==> config.mk <==
export PLATFORM = asap7
export DESIGN_NAME = wb_fifo_mailbox_flat
export DESIGN_NICKNAME = d
export VERILOG_FILES = /design/src/rtl/wb_fifo_mailbox_if.sv /design/src/rtl/wb_fifo_mailbox.sv /design/src/flat_wrapper.sv
export SDC_FILE = /design/constraint.sdc
export NUM_CORES = 1
export LEC_CHECK = 0
export BUFFER_PORTS_ARGS = -buffer_cell BUFx2_ASAP7_75t_R
export CORE_ASPECT_RATIO = 0.6
export CORE_MARGIN = 1.5
export CORE_UTILIZATION = 40
export CORNER = TC
export DETAILED_ROUTE_END_ITERATION = 10
export PLACE_DENSITY = 0.64
export SYNTH_ARGS = -nofsm -noshare
export SYNTH_HDL_FRONTEND = slang
export SYNTH_SLANG_ARGS = --single-unit
==> constraint.sdc <==
# times in ps, capacitances in fF
create_clock -name clk -period 840 [get_ports clk]
set_input_delay 0 -clock clk [delete_from_list [all_inputs] [get_ports clk]]
set_output_delay 0 -clock clk [all_outputs]
set_load 1 [all_outputs]
==> src/rtl/wb_fifo_mailbox_if.sv <==
// rtl/wb_fifo_mailbox_if.sv - Wishbone classic slave bus plus drain stream for the FIFO mailbox
interface wb_fifo_mailbox_if #(
  parameter int ADDRESS_WIDTH = 32,
  parameter int DATA_WIDTH    = 32
);
  logic                     sCycI;
  logic                     sStbI;
  logic                     sWeI;
  logic [ADDRESS_WIDTH-1:0] sAdrI;
  logic [DATA_WIDTH-1:0]    sDatI;
  logic [DATA_WIDTH-1:0]    sDatO;
  logic                     sAckO;
  logic                     outValid;
  logic [DATA_WIDTH-1:0]    outData;
  logic                     outReady;

  modport master (
    output sCycI, sStbI, sWeI, sAdrI, sDatI, outReady,
    input  sDatO, sAckO, outValid, outData
  );

  modport slave (
    input  sCycI, sStbI, sWeI, sAdrI, sDatI, outReady,
    output sDatO, sAckO, outValid, outData
  );
endinterface

==> src/rtl/wb_fifo_mailbox.sv <==
// rtl/wb_fifo_mailbox.sv - Wishbone write-push FIFO mailbox drained by a valid/ready stream
// Optional threshold register and irq output enabled by WB_FIFO_IRQ_EN.
module wb_fifo_mailbox #(
  parameter int ADDRESS_WIDTH = 32,
  parameter int DATA_WIDTH    = 32,
  parameter int DEPTH_WIDTH   = 4
) (
  input  logic              clk,
  input  logic              rstN,
  wb_fifo_mailbox_if.slave  bus
`ifdef WB_FIFO_IRQ_EN
  ,
  output logic              irq
`endif
);

  localparam int CW    = DEPTH_WIDTH + 1;
  localparam int DEPTH = 1 << DEPTH_WIDTH;

  localparam logic [1:0] ADR_DATA    = 2'd0;
  localparam logic [1:0] ADR_STATUS  = 2'd1;
  localparam logic [1:0] ADR_CONTROL = 2'd2;
  localparam logic [1:0] ADR_THRESH  = 2'd3;

  logic [DATA_WIDTH-1:0] mem_q [DEPTH];
  logic [CW-1:0]         wr_ptr_q, wr_ptr_d;
  logic [CW-1:0]         rd_ptr_q, rd_ptr_d;
  logic                  ovf_q, ovf_d;
  logic                  ack_q, ack_d;
  logic [DATA_WIDTH-1:0] dat_q, dat_d;

  logic                  req, wr_req;
  logic [1:0]            adr;
  logic                  empty, full, pop;
  logic                  push_req, flush, ovf_clr, do_push, ovf_set;
  logic [CW-1:0]         count;
  logic [DATA_WIDTH-1:0] status;
  logic                  unused_adr;

  assign unused_adr = ^bus.sAdrI[ADDRESS_WIDTH-1:2];
  assign adr        = bus.sAdrI[1:0];

  // The ack cycle blocks re-acceptance so a held strobe gives one transfer per two cycles.
  assign req    = bus.sCycI & bus.sStbI & ~ack_q;
  assign wr_req = req & bus.sWeI;

  assign count = wr_ptr_q - rd_ptr_q;
  assign empty = (wr_ptr_q == rd_ptr_q);
  assign full  = (wr_ptr_q ^ rd_ptr_q) == {1'b1, {DEPTH_WIDTH{1'b0}}};
  assign pop   = ~empty & bus.outReady;

  assign push_req = wr_req & (adr == ADR_DATA);
  assign flush    = wr_req & (adr == ADR_CONTROL) & bus.sDatI[0];
  assign ovf_clr  = wr_req & (adr == ADR_STATUS) & bus.sDatI[2];
  // A pop on the same edge frees the slot, so a push into a full FIFO is only lost without one.
  assign do_push  = push_req & ~flush & (~full | pop);
  assign ovf_set  = push_req & ~flush & full & ~pop;

  assign bus.outValid = ~empty;
  assign bus.outData  = mem_q[rd_ptr_q[DEPTH_WIDTH-1:0]];
  assign bus.sAckO    = ack_q;
  assign bus.sDatO    = dat_q;

  always_comb begin
    status         = '0;
    status[0]      = empty;
    status[1]      = full;
    status[2]      = ovf_q;
    status[8 +: CW] = count;
  end

`ifdef WB_FIFO_IRQ_EN
  logic [CW-1:0] thresh_q, thresh_d;
  logic          irq_q, irq_d;

  always_comb begin
    thresh_d = thresh_q;
    if (wr_req && adr == ADR_THRESH) begin
      thresh_d = bus.sDatI[CW-1:0];
    end
    irq_d = ((thresh_q != '0) && (count >= thresh_q)) || ovf_q;
  end

  always_ff @(posedge clk or negedge rstN) begin
    if (!rstN) begin
      thresh_q <= '0;
      irq_q    <= 1'b0;
    end else begin
      thresh_q <= thresh_d;
      irq_q    <= irq_d;
    end
  end

  assign irq = irq_q;
`endif

  always_comb begin
    ack_d    = req;
    dat_d    = '0;
    wr_ptr_d = wr_ptr_q;
    rd_ptr_d = rd_ptr_q;
    ovf_d    = ovf_q;

    if (req && !bus.sWeI) begin
      case (adr)
        ADR_STATUS: dat_d = status;
`ifdef WB_FIFO_IRQ_EN
        ADR_THRESH: dat_d = {{(DATA_WIDTH-CW){1'b0}}, thresh_q};
`endif
        default:    dat_d = '0;
      endcase
    end

    if (flush) begin
      wr_ptr_d = '0;
      rd_ptr_d = '0;
    end else begin
      if (do_push) wr_ptr_d = wr_ptr_q + 1'b1;
      if (pop)     rd_ptr_d = rd_ptr_q + 1'b1;
    end

    if (ovf_clr)      ovf_d = 1'b0;
    else if (ovf_set) ovf_d = 1'b1;
  end

  always_ff @(posedge clk or negedge rstN) begin
    if (!rstN) begin
      wr_ptr_q <= '0;
      rd_ptr_q <= '0;
      ovf_q    <= 1'b0;
      ack_q    <= 1'b0;
      dat_q    <= '0;
    end else begin
      wr_ptr_q <= wr_ptr_d;
      rd_ptr_q <= rd_ptr_d;
      ovf_q    <= ovf_d;
      ack_q    <= ack_d;
      dat_q    <= dat_d;
    end
  end

  // Storage carries no reset; entries are only observable once the write pointer has passed them.
  always_ff @(posedge clk) begin
    if (do_push) begin
      mem_q[wr_ptr_q[DEPTH_WIDTH-1:0]] <= bus.sDatI;
    end
  end

endmodule

==> src/flat_wrapper.sv <==
// flat-port wrapper written by rule: the top's interface ports become plain ports
module wb_fifo_mailbox_flat 
#(
  parameter int ADDRESS_WIDTH = 32,
  parameter int DATA_WIDTH    = 32,
  parameter int DEPTH_WIDTH   = 4
)
  (clk, rstN, bus_sCycI, bus_sStbI, bus_sWeI, bus_sAdrI, bus_sDatI, bus_outReady, bus_sDatO, bus_sAckO, bus_outValid, bus_outData);
  wb_fifo_mailbox_if #(.ADDRESS_WIDTH(ADDRESS_WIDTH), .DATA_WIDTH(DATA_WIDTH)) bus_i ();
  input  logic clk;
  input  logic rstN;
  input wire logic [$bits(bus_i.sCycI)-1:0] bus_sCycI;
  input wire logic [$bits(bus_i.sStbI)-1:0] bus_sStbI;
  input wire logic [$bits(bus_i.sWeI)-1:0] bus_sWeI;
  input wire logic [$bits(bus_i.sAdrI)-1:0] bus_sAdrI;
  input wire logic [$bits(bus_i.sDatI)-1:0] bus_sDatI;
  input wire logic [$bits(bus_i.outReady)-1:0] bus_outReady;
  output wire logic [$bits(bus_i.sDatO)-1:0] bus_sDatO;
  output wire logic [$bits(bus_i.sAckO)-1:0] bus_sAckO;
  output wire logic [$bits(bus_i.outValid)-1:0] bus_outValid;
  output wire logic [$bits(bus_i.outData)-1:0] bus_outData;
  assign bus_i.sCycI = bus_sCycI;
  assign bus_i.sStbI = bus_sStbI;
  assign bus_i.sWeI = bus_sWeI;
  assign bus_i.sAdrI = bus_sAdrI;
  assign bus_i.sDatI = bus_sDatI;
  assign bus_i.outReady = bus_outReady;
  assign bus_sDatO = bus_i.sDatO;
  assign bus_sAckO = bus_i.sAckO;
  assign bus_outValid = bus_i.outValid;
  assign bus_outData = bus_i.outData;
  wb_fifo_mailbox #(.ADDRESS_WIDTH(ADDRESS_WIDTH), .DATA_WIDTH(DATA_WIDTH), .DEPTH_WIDTH(DEPTH_WIDTH)) u_core (.clk(clk), .rstN(rstN), .bus(bus_i));
endmodule
# Word-level counts from Yosys, hierarchy flattened
# Memory sizes are Yosys's and may differ from the RTL's.
# Index checks and enable logic that the tools add are counted.
[totals] register_bits=44 ram_bits=512 inputBits=70 out_inout_bits=66 wordCells=49 memories=1
[mem_list] memory="u_core.mem_q" depth=16 width=32 read_ports=1 rd_clocked_by_memory_dff=0 wr=1 line="wb_fifo_mailbox.sv:25" source="logic [DATA_WIDTH-1:0] mem_q [DEPTH];"
[classes] addsub=3 n_eq_ne=4 muxes=10 n_bitwise=20 reduce_logical=6
[op_table] operator="2-to-1 mux 32 bit" n=1
[op_table] operator="2-to-1 mux 5 bit" n=4
[op_table] operator="AND 1 bit" n=13
[op_table] operator="2-to-1 mux 13 bit" n=1
[op_table] operator="adder 5 x 1 -> 5 bit, second input constant" n=2
[op_table] operator="nonzero test 2 bit" n=3
[op_table] operator="== test 5 bit" n=1
[op_table] operator="== test 5 bit, second input constant" n=1
[op_table] operator="inverter 1 bit" n=5
[op_table] operator="subtractor 5 bit" n=1
[op_table] operator="XOR 5 bit" n=1
[op_table] operator="2-to-1 mux 1 bit" n=4
[op_table] operator="== test 2 x 1 -> 1 bit, second input constant" n=1
[op_table] operator="== test 2 bit, second input constant" n=1
[op_table] operator="logical NOT 2 bit" n=1
[op_table] operator="logical AND 1 bit" n=1
[op_table] operator="logical NOT 1 bit" n=1
[op_table] operator="bitwise OR 1 bit" n=1

# Longest topological paths before layout
[depth] ltp_word=11 depth_mapped=10 ltp_nobuf=7

# Least setup slack after synthesis
# No wires, ideal clock.
[synth_timing] path_type="flip-flop to flip-flop" from="reg u_core.rd_ptr_q[1]" to="mem u_core.mem_q[5][10]" setup_ps=17.0 arrival_ps=313.8 t_required_ps=823.0 setup_slack_ps=509.2 path_stages_with_launch=9 n_path_buf=3 synth_period_minus_slack_ps=330.8 cell_sequence="DFFASRHQNx1 -> BUFx6f -> XNOR2x1 -> AND5x1 -> BUFx6f -> AOI211x1 -> NAND2x2 -> BUFx6f -> AO21x2"
[synth_via] elab_chain_cells=7 word_cells_on_any_way=10 cone_classes="eq/ne: 2; mux: 2; bitwise: 6"
[synth_lines] item="start: declaration" line="wb_fifo_mailbox.sv:27" source="logic [CW-1:0] rd_ptr_q, rd_ptr_d;"
[synth_lines] item="start signal: assignment" line="wb_fifo_mailbox.sv:135" source="rd_ptr_q <= rd_ptr_d;"
[synth_lines] item="XOR 5 bit or == test 5 bit (tied branches)" line="wb_fifo_mailbox.sv:49, wb_fifo_mailbox.sv:48"
[synth_lines] item="== test 5 bit or inverter 1 bit (tied branches)" line="wb_fifo_mailbox.sv:49, wb_fifo_mailbox.sv:50"
[synth_lines] item="inverter 1 bit or AND 1 bit (tied branches)" line="wb_fifo_mailbox.sv:56, wb_fifo_mailbox.sv:50"
[synth_lines] item="bitwise OR 1 bit (*)" line="wb_fifo_mailbox.sv:56" source="assign do_push = push_req & ~flush & (~full | pop);"
[synth_lines] item="AND 1 bit (*)" line="wb_fifo_mailbox.sv:56"
[synth_lines] item="2-to-1 mux 1 bit (*)" line="wb_fifo_mailbox.sv:144" source="if (do_push) begin"
[synth_lines] item="2-to-1 mux 1 bit (not written as such) (*)" line="wb_fifo_mailbox.sv:145" source="mem_q[wr_ptr_q[DEPTH_WIDTH-1:0]] <= bus.sDatI;"
[synth_lines] item="end: declaration" line="wb_fifo_mailbox.sv:25"
# Mark *: on every way between the ends. The rest lies on a longest branch, timed or not.

# Worst setup path in the final report
[layout_timing] from="reg u_core.wr_ptr_q[0]" to="mem u_core.mem_q[15][26]"
[layout_via] elab_chain_cells=7 word_cells_on_any_way=10 cone_classes="eq/ne: 2; mux: 2; bitwise: 6"
[layout_lines] item="start: declaration" line="wb_fifo_mailbox.sv:26" source="logic [CW-1:0] wr_ptr_q, wr_ptr_d;"
[layout_lines] item="start signal: assignment" line="wb_fifo_mailbox.sv:134" source="wr_ptr_q <= wr_ptr_d;"
[layout_lines] item="XOR 5 bit or == test 5 bit (tied branches)" line="wb_fifo_mailbox.sv:49, wb_fifo_mailbox.sv:48"
[layout_lines] item="== test 5 bit or inverter 1 bit (tied branches)" line="wb_fifo_mailbox.sv:49, wb_fifo_mailbox.sv:50"
[layout_lines] item="inverter 1 bit or AND 1 bit (tied branches)" line="wb_fifo_mailbox.sv:56, wb_fifo_mailbox.sv:50"
[layout_lines] item="bitwise OR 1 bit" line="wb_fifo_mailbox.sv:56"
[layout_lines] item="AND 1 bit" line="wb_fifo_mailbox.sv:56"
[layout_lines] item="2-to-1 mux 1 bit" line="wb_fifo_mailbox.sv:144"
[layout_lines] item="2-to-1 mux 1 bit (not written as such)" line="wb_fifo_mailbox.sv:145"
# Parallel ways exist; a longest one is shown, timed or not.

==> qor.csv <==
stage,metric,value,unit
synthesis,Synth top area share,40.6,%
min_path,Min-Delay Path Depth,5,
power_and_ir_drop,Max VDD drop,3.75,mV
cts,clock-pin slew on the worst setup and hold paths,19,ps
synthesis,Synth cell types,39,
critical_path,worst path required time,929,ps
cts,htree depth,1,
synthesis,"Seq/Total Area, Yosys",42.6,%
global_route,first-pass GRT wire length,13.1,mm
timing,WHS,3.40,ps
synthesis,#FFs+latches synth,532,
critical_path,Startpoint Class,register,
cts,Root Driver,BUFx8,
final_layout,Area Growth Syn to Fin,5.70,%
cts,CTS tree,done,
final_layout,Util after Layout,42.8,%
timing,Slew headroom,18.9,%
final_layout,ant diodes,0,
cts,Post-CTS Resized,0,
timing,RSZ-0062 raised after global routing,false,
die,Chip Height,26.5,um
critical_path,CP arrival,756,ps
placement,PortBufs,81,
synthesis,Synth Instances,2832,
cts,clk buf depth,3,
cts,worst skew pair latency,103,ps
global_route,vias in the first global route,22460,
detailed_routing,antenna-violating nets left,0,
timing,slack of the critical path,173,ps
detailed_routing,Iter 0 DRT Violations,624,
synthesis,Commonest cells post-synth,"NAND2x1 (720), DFFHQNx1 (512), OA21x2 (472)",
timing,clk_skew,13.5,ps
die,I/O pins,136,
run,maxcap violations,0,
power_and_ir_drop,clock share of power,23.1,%
timing,worst slew pin tran,260,ps
final_layout,Filler Cell Count,4262,
die,Initial Utilization,40.5,%
power_and_ir_drop,combinational share of power,40.0,%
detailed_routing,WL per Instance,2.80,um
power_and_ir_drop,Pwr Total,2.52,mW
detailed_routing,DRC viols,0,
timing,setup TNS,0,ps
detailed_routing,drt first pass iters,4,
critical_path,Worst Path Buf+Inv,1,
power_and_ir_drop,Pwr Density,6490,mW/mm^2
synthesis,largest area contributor in the netlist,DFFHQNx1,
critical_path,endpoint class of the critical path,register,
global_route,total grt overflow,0,
final_layout,register area,157,sq um
cts,# clock sinks,532,
synthesis,Synth area leaders,"DFFHQNx1 (41%), NAND2x1 (17%), OA21x2 (13%)",
timing,minimum clock period,667,ps
final_layout,multi-input logic area,178,sq um
final_layout,Layout Nets,3004,
placement,Post-DP Area,361,sq um
critical_path,FF-to-FF End,u_core.mem_q[15][26],
die,total core area,908,sq um
timing,period utilisation layout,79.4,%
status,status,finished clean,
critical_path,worst r2r src,u_core.wr_ptr_q[0],
cts,CTS Buf Count,28,
final_layout,Final Instance Count excl. Fillers,3171,
critical_path,Crit-path slowest cell,AO211x2,
synthesis,post-synthesis instance area,368,sq um
synthesis,"Avg Cell Area, Syn",0.130,sq um
timing,Max Clk Rate,1500,MHz
global_route,largest net degree at the start of global routing,114,
detailed_routing,DR vias,25683,
critical_path,critical path type,reg -> reg,
timing,Slew Limit Fails,0,
placement,Placed Instances,2921,
detailed_routing,final WL,8.88,mm
die,DIE AREA,0.00112,sq mm
critical_path,worst-case reg-to-reg path depth,6,
detailed_routing,vias per cell,8.10,
placement,Placer Congestion,0.548,
critical_path,CP max FO,38,
synthesis,Main synth FF type,DFFHQNx1,
cts,Setup Buffers After CTS,0,
min_path,Hold Crit Class,in -> reg,
synthesis,"count leader, synth",NAND2x1,
critical_path,"slowest stage delay, CP",129,ps
min_path,hold path endpoint,u_core.mem_q[4][15],
placement,Final HPWL DP,4.96,mm
min_path,HP Start,bus_sDatI[15],
global_route,gr usage total,9.19,%
final_layout,share of cells above drive strength 1,37.8,%
power_and_ir_drop,NetSw,0.864,mW
critical_path,family with the most delay on the worst path,simple AND/OR/NAND/NOR gates,
timing,Final setup viols,0,
power_and_ir_drop,Leak,375,nW
die,Die W,42.2,um
power_and_ir_drop,Sw Ratio,34.3,%
timing,"Hold Violations, Final",0,
power_and_ir_drop,Internal,1.66,mW
placement,Setup WS pre-CTS,198,ps
synthesis,"Async S/R FF share, synth",3.76,%
synthesis,Synthesis Warnings,1,
critical_path,r2r setup slk,173,ps
die,row cnt,86,
power_and_ir_drop,Flop pwr share,36.9,%
critical_path,CP Cell Sequence,XNOR2x2 > AND5x1 > AO211x2 > NOR2x1 > BUFx3 > OA21x2,
final_layout,final instance area,389,sq um
==> layout make-up <==
type	count	area share, %
clock buffers	43	3.10
clock inverters	9	0.266
inverters	208	2.35
multi-input cells	1807	45.7
flip-flops and latches	532	40.3
well taps	216	1.62
tie cells	44	0.495
repair buffers	312	6.17
==> flip-flops by register name, indices dropped and copies added, names as in the netlist <==
register / cells
u_core.mem_q: 512
u_core.bus.sDatO: 8
u_core.rd_ptr_q: 5
u_core.wr_ptr_q: 5
u_core.bus.sAckO: 1
u_core.ovf_q: 1
==> cells in the final DEF, fill, tap and decap left out, types with 5 or more instances in the layout <==
cell type | Yosys | final
TIELOx1 | 1 | 24
BUFx24 | 0 | 5
BUFx4f | 6 | 5
INVx3 | 0 | 7
AND3x1 | 82 | 82
AO21x1 | 56 | 56
AND2x2 | 8 | 8
TIEHIx1 | 1 | 20
OR4x1 | 21 | 21
DFFHQNx1 | 512 | 512
OA33x2 | 14 | 14
OA211x2 | 148 | 148
DFFASRHQNx1 | 20 | 20
BUFx16f | 0 | 26
BUFx3 | 53 | 20
NAND2x1 | 720 | 720
AO32x1 | 36 | 36
AO211x2 | 13 | 13
OAI21x1 | 5 | 5
OA21x2 | 472 | 472
NOR2x1 | 44 | 44
BUFx6f | 28 | 13
INVx1 | 207 | 206
XNOR2x2 | 7 | 7
BUFx2 | 193 | 282
XOR2x2 | 5 | 5
OR3x1 | 74 | 74
AO21x2 | 60 | 60
AO33x2 | 18 | 18
==> worst max-delay path by stage <==
stage	slack, ps	from	to	depth (start not counted)
CTS	183	u_core.wr_ptr_q[0]	u_core.mem_q[15][26]	6
finish	173	u_core.wr_ptr_q[0]	u_core.mem_q[15][26]	6
floorplan	509	u_core.rd_ptr_q[1]	u_core.mem_q[5][10]	8
global placement	209	u_core.wr_ptr_q[0]	u_core.mem_q[15][27]	6
global route	162	u_core.wr_ptr_q[0]	u_core.mem_q[15][26]	6
detailed placement	198	u_core.wr_ptr_q[0]	u_core.mem_q[15][27]	6
==> worst register-to-register path, stage delays in order (launching register included) <==
cell,delay (ps)
DFFASRHQNx1,110
XNOR2x2,48
AND5x1,113
AO211x2,131
NOR2x1,135
BUFx3,77
OA21x2,39
==> power by group through the flow <==
stage | clock (mW) | sequential [mW] | combinational [mW]
floorplan | 0 | 0.949 | 0.814
global placement | 0 | 0.957 | 0.979
detailed placement | 0 | 0.959 | 0.983
CTS | 0.584 | 0.932 | 1.01
global route | 0.605 | 0.934 | 1.05
finish | 0.583 | 0.931 | 1.01
==> cells by family after synthesis <==
group,after synthesis,synth area share (%)
compound gates,827,24.4
fa+ha+maj,3,0.127
buf+inv,491,9.08
flops,532,42.6
xor+xnor,15,0.666
other cells,2,0.0238
simple gates,962,23.1
==> layer usage <==
layer	up-vias	wire length, um	track usage [%]
M7	-	0	0
M6	0	0	0
M5	0	159	1.08
M4	143	872	2.06
M3	1511	4070	17.8
M2	14474	3770	23.7
M1	9555	-	-
==> repair_timing <==
| item | CTS | global route |
|---|---|---|
| endpoints found under the setup margin | 0 | 0 |
| hold endpoints to repair | 552 | 0 |
| hold buffers | 198 | 0 |
Power figures use the tool's default switching activity.
